**src/rtl/npc.sv**
```systemverilog
// Next-PC selection for the multicycle core: picks sequential, branch, jump or
// jump-register target and registers it onto pcout every cycle.
module npc #(
    parameter logic [31:0] RESET_PC = 32'h0000_3000,
    parameter int unsigned WIDTH    = 32
) (
    input  logic             clk,
    input  logic             rst,
    input  logic [WIDTH-1:0] pcin,
    input  logic [WIDTH-1:0] pc_ori,
    input  logic [1:0]       npc_sel,
    input  logic             zero,
    input  logic [WIDTH-1:0] imm32,
    output logic [WIDTH-1:0] pcout
);

    localparam logic [1:0] SEL_SEQ    = 2'b00;
    localparam logic [1:0] SEL_BRANCH = 2'b01;
    localparam logic [1:0] SEL_JUMP   = 2'b10;
    localparam logic [1:0] SEL_JR     = 2'b11;

    logic [WIDTH-1:0] branch_target;
    logic [WIDTH-1:0] jump_target;
    logic [WIDTH-1:0] nxt;

    // Shift drops imm32[31:30]; carry out of the add is discarded so it wraps.
    assign branch_target = pcin + {imm32[WIDTH-3:0], 2'b00};

    // Region-relative jump keeps the top nibble of the sequential address.
    assign jump_target = {pcin[WIDTH-1:WIDTH-4], imm32[25:0], 2'b00};

    always_comb begin
        nxt = pcin;
        unique case (npc_sel)
            SEL_SEQ:    nxt = pcin;
            SEL_BRANCH: nxt = zero ? branch_target : pcin;
            SEL_JUMP:   nxt = jump_target;
            SEL_JR:     nxt = imm32;
            default:    nxt = pcin;
        endcase
    end

    always_ff @(posedge clk or negedge rst) begin
        if (!rst) begin
            pcout <= RESET_PC;
        end else begin
            pcout <= nxt;
        end
    end

    // pc_ori is carried for debug visibility only and never steers nxt.
    logic unused_pc_ori;
    assign unused_pc_ori = ^pc_ori;

endmodule

```
**config.mk**
```make
export PLATFORM = ihp-sg13g2
export DESIGN_NAME = npc
export DESIGN_NICKNAME = d
export VERILOG_FILES = /design/src/rtl/npc.sv
export SDC_FILE = /design/constraint.sdc
export NUM_CORES = 1
export LEC_CHECK = 0
export BUFFER_PORTS_ARGS = -buffer_cell sg13g2_buf_2
export CAP_MARGIN = 25
export CORE_UTILIZATION = 54
export CTS_CLUSTER_SIZE = 6
export DETAILED_ROUTE_END_ITERATION = 6
export PLACE_DENSITY = 0.87
export SYNTH_ARGS = -nofsm -noshare
export SYNTH_HDL_FRONTEND = slang
export SYNTH_SLANG_ARGS = --single-unit
```
**constraint.sdc**
```tcl
create_clock -name clk -period 2.3 [get_ports clk]
set_input_delay 0.23 -clock clk [delete_from_list [all_inputs] [get_ports clk]]
set_output_delay 0.23 -clock clk [all_outputs]
set_load 0.03 [all_outputs]
```
== Word-level counts from Yosys, hierarchy flattened ==
Index checks and enable logic that the tools add are counted.

* $add $sub $neg: 1
* Equality and inequality tests: 3
* Mux-type cells: 2
* Reduce and logical (&&, ||, !) cells: 1

{| class="wikitable"
|+ Operator list
! operator !! count
|-
| $pmux W32 S4 || 1
|-
| $add A32 B32 Y32 || 1
|-
| $mux W32 || 1
|-
| $eq A2 B2 Y1 const B || 2
|-
| $eq A2 B1 Y1 const B || 1
|-
| $logic_not A2 Y1 || 1
|}

* Bits in registers: 32
* Input port bits: 101
* Output and inout bits: 32
* Logic and storage cells: 8

== Longest topological paths before layout ==
Gate-level depths: netlist of the first run.

* Depth after elaboration: 3
* Gate-level depth with buffers: 13
* Gate-level depth less buffers: 12

== Worst setup path after synthesis of the first run ==
No wires, ideal clock.

* Kind: input-to-reg
* From: in imm32[6]
* To: reg pcout[31]
* Setup time: 0.123 ns
* Arrival time: 1.922 ns
* Data required time: 2.177 ns
* Slack: 0.255 ns
* Stages: 13
* Buffers on the path: 1
* Cell sequence: buf_16 or2_2 and4_2 nor4_1 or3_2 and3_1 o21ai_1 o21ai_1 a221oi_1 o21ai_1 a21oi_2 mux4_1 nand2b_1

* Cells in the longest elaborated chain, start to end: 3

{| class="wikitable"
|+ Ends and longest elaborated chain
! item !! line !! source
|-
| start: declaration || 13 || <nowiki>input logic [WIDTH-1:0] imm32,</nowiki>
|-
| $add A32 B32 Y32 || 27 || <nowiki>assign branch_target = pcin + {imm32[WIDTH-3:0], 2'b00};</nowiki>
|-
| $mux W32 || 36 || <nowiki>SEL_BRANCH: nxt = zero ? branch_target : pcin;</nowiki>
|-
| $pmux W32 S4 || 34 || <nowiki>unique case (npc_sel)</nowiki>
|-
| net nxt[31] || 24 || <nowiki>logic [WIDTH-1:0] nxt;</nowiki>
|-
| end signal: assignment || 47 || <nowiki>pcout <= nxt;</nowiki>
|-
| end: declaration || 14 || <nowiki>output logic [WIDTH-1:0] pcout</nowiki>
|}

The timed path passes the listed nets, and every way through them passes these cells.

== Worst setup path in the final report of the first run ==
* From: in imm32[3]
* To: reg pcout[31]

Same word-level chain as after synthesis.

==> results.ini, run 1 <==
[placed_design]
dp_cells=618
hpwl_um=12200
pre_cts_ws_ps=33.9
gp_congestion=0.494
portBuffers=100

[sta]
maxSlewViolCount=0
drv_fanout=0
rsz0062_at_grt=false
setup_ws_ps=216
finalSetupTns_ps=0
timing_hold_violations_final=0
whs_ps=174
max_slew.worst_pin.slew_ps=392
min_period_ps=2080
relSlewSlack_pct=84.4
period_share_pct=90.6
finalSetupViolCount=0
max_freq_ghz=0.480

[clocking]
cts_sinks=32
clockBufferDepth=2
cts_hold_buf=0
clk_pin_slew_worst_paths_ps=30
cts_buffers=9
post-cts-setup-buffers=0
post_cts_resized=0
root_buffer=buf_4
cts_tree=done
h-tree-depth=3

[floorplan]
dieHeight_um=146
fp.dieArea_mm2=0.0213
pin_count=133
start_util_pct=56.8
die_w_um=146
rows=28
taps=0
coreArea_mm2=0.0117

[synth]
synth_seq_cells=32
synthXorXnorAreaFrac_pct=11.8
synth_ff_type=dfrbpq_1
syn_area_mm2=0.00664
yosys.area.top_type=dfrbpq_1
synth.top_cells.by_area=dfrbpq_1 (24%), xnor2_1 (9.2%), nor2_1 (9.0%)
yosysWarnings=1
yosysMostFrequentCell=nor2_1
syn-mean-instance-area_um2=12.6
synth_fp_nets=630
netlist_top_cells_count=nor2_1 (82), o21ai_1 (51), nand2_1 (49)
synthMuxAreaShare_pct=4.15
synth_top_area_share_pct=23.6
synth_comb_area_leader=simple AND/OR/NAND/NOR gates
ys_seq_area_share_pct=23.6
synth_cell_types=39
postSynthCellCount=529
synth_compound_area_share_pct=21.6
yosys.area_share.simple_pct=28.1

[finish]
fin_cells=627
drive_gt1_share_pct=19.3
syn2layout_area_growth_pct=10.7
top_regs=pcout (32)
final_util_pct=62.9
regMostFlops=pcout
nets=730
antenna_cells=0
largest_register_ffs=32
fill_cells=676

[setup_path]
arrival_ps=2190
slowest_stage=mux4_1
cp_max_fo=7
crit_type=primary input to flip-flop
endpoint=pcout[31]$_DFF_PN0_
crit_family=compound AO/OA/AOI/OAI gates
worstPathRequired_ps=2400
cp_cell_sequence=buf_2 > a21o_1 > a221oi_1 > nor2_2 > nand4_1 > and3_1 > o21ai_1 > o21ai_1 > a221oi_1 > o21ai_1 > a21oi_2 > mux4_1 > nand2b_1
worst-path-buf-inv=1
cpMostUsedCell=o21ai_1
crit_path_start=imm32[3]
max_stage_delay_ps=230
cp.depth=13
start_kind=primary input
setup.worst_path.end_class=flip-flop

[power]
peakVddDrop_v=0.00199
p_per_area_mw_per_mm2=217
leakage_nw=303

[drt]
viasPerCell=6.27
ant_nets=0
first_pass_iters=4
initialDrtViolationCount=304
vias=3930
wl_metal4_um=800
wl_per_cell_um=23.2
maxUsedRoutingLayer=Metal4
drc=0
drt_wl_total_um=14500
wl_metal2_um=7830
wl_metal3_um=5920

[global_route]
grt_max_degree=9
first_global_vias=3862
grt.total_usage_pct=9.34
grt_overflow_total=0
grt_first_pass_wirelength_um=23500
antenna_found_initial=0

[run]
cap_violations=0

[min_path]
hp-class=primary input to flip-flop

[outcome]
outcome=finished clean

[cell usage in the layout (no fill, tap or decap), drive strengths merged]
cell type	count
and2	7
or3	5
a21o	16
buf	144
xnor2	42
dfrbpq	32
xor2	12
nor2	84
and3	6
nand2b	3
or2	12
o21ai	51
or4	2
nand3	15
mux2	13
mux4	1
inv	24
and4	3
nand3b	4
a221oi	14
nor2b	9
nand4	5
a22oi	9
nor3	10
nor4	5
a21oi	50
nand2	49
[per-stage QoR]
| step | power, mW | cell area (µm²) |
|---|---|---|
| after global placement | 1.31 | 7220 |
| after global routing | 1.68 | 7350 |
| after detailed placement | 1.33 | 7220 |
| after CTS | 1.60 | 7350 |
| after floorplan | 1.19 | 6640 |
| final | 1.59 | 7350 |
[where the power goes]
group,internal (mW),switching (mW)
Clock,0.142,0.121
Sequential,0.804,0.00936
Combinational,0.209,0.307
Total,1.16,0.438
[per-layer routing]
| metal | GRT usage [%] | vias to the layer above |
|---|---|---|
| Metal1 | - | 2018 |
| Metal3 | 13.4 | 158 |
| Metal2 | 25.3 | 1754 |
| Metal4 | 0.173 | 0 |
| Metal5 | 0 | - |
[cell type report]
class | count | area [µm²] | share of cell area (%)
inverters | 24 | 131 | 1.78
flip-flops and latches | 32 | 1570 | 21.3
multi-input cells | 427 | 4360 | 59.3
clock buffers | 9 | 131 | 1.78
repair buffers | 135 | 1160 | 15.8
[how the worst min path moves through the flow]
stage / startpoint / endpoint / slack [ps] / depth (start not counted)
after detailed placement: pcin[1] / pcout[1]$_DFF_PN0_ / 400 / 3
after floorplan: rst / pcout[0]$_DFF_PN0_ / 330 / 0
after global placement: pcin[1] / pcout[1]$_DFF_PN0_ / 410 / 3
after CTS: pcin[1] / pcout[1]$_DFF_PN0_ / 160 / 3
after global routing: pcin[1] / pcout[1]$_DFF_PN0_ / 160 / 3
final: pcin[1] / pcout[1]$_DFF_PN0_ / 170 / 3
[logic make-up (layout without fill, tap and decap cells)]
logic type	after synthesis	after routing
buf+inv	70	168
mux	14	14
simple gates	219	219
flops	32	32
compound gates	140	140
xor+xnor	54	54
Note: power is estimated with default switching activity, not from simulation.
==> run 2, diff against run 1 <==
--- a/config.mk
+++ b/config.mk
@@ -7,7 +7,9 @@
 export LEC_CHECK = 0
 export BUFFER_PORTS_ARGS = -buffer_cell sg13g2_buf_2
 export CAP_MARGIN = 25
+export CORE_ASPECT_RATIO = 1.4
 export CORE_UTILIZATION = 54
+export CTS_CLUSTER_DIAMETER = 30
 export CTS_CLUSTER_SIZE = 6
 export DETAILED_ROUTE_END_ITERATION = 6
 export PLACE_DENSITY = 0.87
==> run 2 against run 1 <==
Compared with the run above: cell count up 0.32%; maximum frequency up 1.5%; sequential power about the same; die area up 0.51%; clock power up 3%; first-iteration DRC count down 0.33%; largest cell class unchanged.
==> results.ini, run 2 (synthesis gave the netlist of run 1 again) <==
[setup_path]
setup.worst_path.end_class=flip-flop
cp_max_fo=5  ; -2
max_stage_delay_ps=260  ; +30 ps
worstPathRequired_ps=2400  ; about the same
endpoint=pcout[30]$_DFF_PN0_
cp_cell_sequence=buf_2 > a21o_1 > a221oi_1 > nor2_2 > and4_1 > o21ai_1 > nand3b_1 > o21ai_1 > a221oi_1 > o21ai_1 > buf_1 > xnor2_1 > nand2_1 > mux2_1
crit_type=primary input to flip-flop
start_kind=primary input
cpMostUsedCell=o21ai_1
crit_path_start=pcin[2]
slowest_stage=a221oi_1
arrival_ps=2150  ; -40 ps

[sta]
maxSlewViolCount=0  ; unchanged
timing_hold_violations_final=0  ; unchanged
max_freq_ghz=0.487  ; +1.5%
relSlewSlack_pct=86.7  ; +2.3 points
rsz0062_at_grt=false
period_share_pct=89.3  ; -1.4 points
min_period_ps=2050  ; -31.5 ps
finalSetupViolCount=0  ; unchanged
max_slew.worst_pin.slew_ps=333  ; -58.7 ps
drv_fanout=0  ; unchanged
finalSetupTns_ps=0  ; unchanged

[floorplan]
rows=34  ; +21%
start_util_pct=55.5  ; -1.3 points
dieHeight_um=166  ; +14%
die_w_um=129  ; -12%
pin_count=133  ; unchanged
taps=0  ; unchanged
fp.dieArea_mm2=0.0214  ; +0.51%
coreArea_mm2=0.0120  ; +2.4%

[clocking]
cts_buffers=9  ; unchanged
cts_tree=done
cts_sinks=32  ; unchanged
h-tree-depth=3  ; unchanged
clk_pin_slew_worst_paths_ps=30  ; about the same
post_cts_resized=0  ; unchanged
post-cts-setup-buffers=0  ; unchanged
cts_hold_buf=0  ; unchanged
clockBufferDepth=2  ; unchanged
root_buffer=buf_4

[global_route]
grt_first_pass_wirelength_um=22800  ; -2.7%
first_global_vias=3650  ; -5.5%
grt_max_degree=9  ; unchanged
antenna_found_initial=0  ; unchanged
grt.total_usage_pct=9.20  ; -0.15 points
grt_overflow_total=0  ; unchanged

[finish]
fill_cells=702  ; +3.8%
largest_register_ffs=32  ; unchanged
drive_gt1_share_pct=19.1  ; -0.22 points
final_cell_mix=buf_2 (100), nor2_1 (82), o21ai_1 (51)
regMostFlops=pcout
top_regs=pcout (32)
syn2layout_area_growth_pct=10.9
antenna_cells=0  ; unchanged
final_common_cell=buf_2
nets=732  ; +0.27%
post-route-cell-area_mm2=0.00736  ; +0.17%

[placed_design]
portBuffers=100  ; unchanged
hpwl_um=12100  ; -0.89%
gp_congestion=0.491  ; -0.77%
placed_area_mm2=0.00723  ; +0.18%

[power]
p_per_area_mw_per_mm2=217  ; +0.14%
peakVddDrop_v=0.00210  ; +5.5%
leakage_nw=316  ; +4.2%

[drt]
wl_per_cell_um=23.0  ; -1.0%
drt_wl_total_um=14400  ; -0.69%
first_pass_iters=4  ; unchanged
initialDrtViolationCount=303  ; -0.33%
vias=3943  ; +0.33%
viasPerCell=6.27  ; about the same
ant_nets=0  ; unchanged
drc=0  ; unchanged

[run]
cap_violations=0  ; unchanged

[min_path]
hp-class=primary input to flip-flop

[outcome]
outcome=finished clean

==> run 2: area by class of cell <==
| cell class | count | area [µm²] | area share, % |
|---|---|---|---|
| multi-input cells | 427 | 4360 | 59.2 |
| flip-flops and latches | 32 | 1570 | 21.3 |
| repair buffers | 137 | 1180 | 16.0 |
| clock buffers | 9 | 131 | 1.77 |
| inverters | 24 | 131 | 1.77 |
==> run 2: where the power goes <==
part | internal (mW) | switching [mW]
logic | 0.210 | 0.304
clock network | 0.143 | 0.129
registers | 0.803 | 0.00896
==> run 2: layer usage <==
layer	GRT usage (%)	wire length, µm
Metal4	0.189	1040
Metal2	26.3	8240
Metal5	0	17
Metal3	11.7	5150
==> run 2: critical path, delay by kind of cell <==
family / cells / cell delay, ps
buf+inv: 2 / 190
mux: 1 / 160
xor+xnor: 1 / 80
compound gates: 6 / 1020
simple gates: 4 / 460
==> run 2: how the worst min path moves through the flow <==
stage / from / depth (start not counted) / slack, ps / endpoint
finish: pcin[1] / 3 / 180 / pcout[1]$_DFF_PN0_
global route: pcin[1] / 3 / 160 / pcout[1]$_DFF_PN0_
CTS: pcin[1] / 3 / 170 / pcout[1]$_DFF_PN0_
detailed placement: pcin[1] / 3 / 410 / pcout[1]$_DFF_PN0_
global placement: pcin[0] / 3 / 400 / pcout[0]$_DFF_PN0_
floorplan: rst / 0 / 330 / pcout[0]$_DFF_PN0_
==> run 2: per-stage QoR <==
step           power [mW]  setup WS, ps  hold slack, ps  std cells  utilization (%)
2_1_floorplan        1.19           255             327        529                -
3_3_place_gp         1.31          89.9             400        620             60.4
3_5_place_dp         1.33          21.2             405        620             60.4
4_1_cts              1.61           252             171        629             61.5
5_1_grt              1.68          60.5             164        629             61.5
6_report             1.60           247             179        629             61.5
==> run 3, diff against run 2 <==
--- a/config.mk
+++ b/config.mk
@@ -8,11 +8,11 @@
 export BUFFER_PORTS_ARGS = -buffer_cell sg13g2_buf_2
 export CAP_MARGIN = 25
 export CORE_ASPECT_RATIO = 1.4
-export CORE_UTILIZATION = 54
+export CORE_UTILIZATION = 49
 export CTS_CLUSTER_DIAMETER = 30
 export CTS_CLUSTER_SIZE = 6
 export DETAILED_ROUTE_END_ITERATION = 6
-export PLACE_DENSITY = 0.87
+export PLACE_DENSITY_LB_ADDON = 0.1
 export SYNTH_ARGS = -nofsm -noshare
 export SYNTH_HDL_FRONTEND = slang
 export SYNTH_SLANG_ARGS = --single-unit
==> constraint.sdc (replaced) <==
create_clock -name clk -period 1.7 [get_ports clk]
set_input_delay 0.17 -clock clk [delete_from_list [all_inputs] [get_ports clk]]
set_output_delay 0.17 -clock clk [all_outputs]
set_load 0.03 [all_outputs]
==> run 3 against run 2 <==
Compared with the run above: the run now ends with setup timing unresolved; hold slack got worse by 58 ps; wire length increased by 15%; count of clock-buffer cells in the layout unchanged; critical path depth increased by 2; sequential share of layout area decreased by 3.3 points; sequential power increased by 35%; cell count increased by 23%; sequential cell count unchanged; combinational power increased by 63%; largest power group unchanged; highest routed layer unchanged.
==> results.ini, run 3 (synthesis gave the netlist of run 1 again) <==
[outcome]
outcome=finished with violations
violations=setup timing

[setup_path]
setup.worst_path.end_class=flip-flop
arrival_ps=2000  ; -150 ps
crit_type=primary input to flip-flop
cpMostUsedCell=o21ai_1
crit_family=compound AO/OA/AOI/OAI gates
worst-path-buf-inv=4  ; +2
cp_max_fo=3  ; -2
cp_cell_sequence=buf_16 > a21o_1 > a221oi_1 > buf_2 > nor2_2 > buf_2 > and4_1 > o21ai_1 > nand3b_1 > o21ai_1 > a221oi_1 > o21ai_1 > buf_1 > xnor2_1 > nand2_1 > mux2_1
worstPathRequired_ps=1800  ; -600 ps
slowest_stage=a221oi_1
max_stage_delay_ps=190  ; -70 ps
start_kind=primary input

[floorplan]
taps=0  ; unchanged
fp.dieArea_mm2=0.0230  ; +7.7%
coreArea_mm2=0.0133  ; +11%
dieHeight_um=173  ; +3.9%
rows=36  ; +5.9%
die_w_um=133  ; +3.6%
pin_count=133  ; unchanged
start_util_pct=49.8  ; -5.7 points

[clocking]
h-tree-depth=3  ; unchanged
clockBufferDepth=2  ; unchanged
clk_pin_slew_worst_paths_ps=40  ; about the same
root_buffer=buf_4
cts_sinks=32  ; unchanged
cts_buffers=9  ; unchanged
cts_tree=done
cts_hold_buf=0  ; unchanged

[power]
p_int_mw=1.66  ; +43%
p_per_area_mw_per_mm2=265  ; +22%
pwr-share-seq_pct=47.6  ; -3.2 points
p_sw_uw=654  ; +48%
peakVddDrop_v=0.00360  ; +71%
netSwitchingFraction_pct=28.3  ; +0.63 points
combPwrFrac_pct=36.3  ; +4.1 points
pwr-share-clk_pct=16.1  ; -0.9 points
leakage_nw=326  ; +3.2%

[drt]
wl_metal3_um=6410  ; +25%
wl_metal2_um=9320  ; +13%
drt_wl_total_um=16700  ; +15%
wl_metal4_um=919  ; -12%
initialDrtViolationCount=235  ; -22%
drc=0  ; unchanged
vias=4437  ; +13%
viasPerCell=5.75  ; -8.3%
ant_nets=0  ; unchanged
first_pass_iters=7  ; +3
wl_per_cell_um=21.6  ; -6.1%

[finish]
regMostFlops=pcout
largest_register_ffs=32  ; unchanged
top_regs=pcout (32)
antenna_cells=0  ; unchanged
fill_cells=764  ; +8.8%
syn2layout_area_growth_pct=31.6
final_cell_mix=buf_1 (162), buf_2 (109), nor2_1 (75)
drive_gt1_share_pct=20.7  ; +1.6 points
final_common_cell=buf_1
nets=875  ; +20%

[run]
cap_violations=0  ; unchanged

[sta]
min_period_ps=1900
rsz0062_at_grt=true
period_share_pct=112
whs_ps=121  ; -58.4 ps
setup_ws_ps=-202  ; -449 ps
drv_fanout=0  ; unchanged
finalSetupTns_ps=-1110  ; -1110 ps
max_freq_ghz=0.526
max_slew.worst_pin.slew_ps=358  ; +25.4 ps
relSlewSlack_pct=85.7  ; -1.0 points
maxSlewViolCount=0  ; unchanged
finalSetupViolCount=13  ; +13
timing_hold_violations_final=0  ; unchanged

[placed_design]
portBuffers=100  ; unchanged
gp_congestion=0.508  ; +3.5%
hpwl_um=13600  ; +13%
pre_cts_ws_ps=-403  ; -424 ps

[global_route]
grt_first_pass_wirelength_um=26300  ; +15%
grt_max_degree=9  ; unchanged
antenna_found_initial=0  ; unchanged
grt_overflow_total=0  ; unchanged
first_global_vias=4285  ; +17%
grt.total_usage_pct=9.92  ; +0.72 points

[min_path]
hp-class=primary input to flip-flop

[run 3: cell types whose count changed in the layout (fill, tap and decap cells not counted), sizes merged]
cell and change:
buf +143
[run 3: path summary, 6_finish.rpt]
kind	from	end	slack (ps)	cells past startpoint
worst max-delay path	pcin[2]	pcout[30]$_DFF_PN0_	-200	16
worst min-delay path	pcin[1]	pcout[1]$_DFF_PN0_	120	3
max in group asynchronous	rst	pcout[4]$_DFF_PN0_	1050	3
min in group asynchronous	rst	pcout[24]$_DFF_PN0_	230	1
[run 3: routing by layer]
metal   GRT usage (%)  vias to the layer above  share of wire (%)
Metal1              -                     2312                  -
Metal2           27.8                     1985                 56
Metal3           13.5                      136                 38
Metal4          0.416                        4                5.5
Metal5              0                        -              0.018
[run 3: what timing repair did]
action                                  4_1_cts  5_1_grt
pin swaps                                    23       33
setup buffers                                13        8
endpoints found under the setup margin       10       19
gates resized for setup                      16       22
gates cloned                                  0        0
[run 3: per-stage QoR]
step           cell area, µm²  util (%)  power (mW)  instances
2_1_floorplan            6720         -        1.61        529
3_3_place_gp             8190      61.5        1.87        748
3_5_place_dp             8190      61.5        1.89        748
4_1_cts                  8600      64.6        2.30        769
5_1_grt                  8740      65.6        2.45        772
6_report                 8740      65.6        2.31        772
[run 3: layout make-up]
type / count / area [µm²] / share of cell area (%)
multi-input cells: 427 / 4490 / 51.4
repair buffers: 280 / 2420 / 27.7
flip-flops and latches: 32 / 1570 / 17.9
clock buffers: 9 / 131 / 1.50
inverters: 24 / 131 / 1.50
[run 3: power by group through the flow]
stage	clock network (mW)	registers, mW	logic, mW
floorplan	0	1.18	0.434
global placement	0	1.11	0.762
detailed placement	0	1.11	0.778
CTS	0.387	1.10	0.814
global route	0.422	1.10	0.923
finish	0.373	1.10	0.839
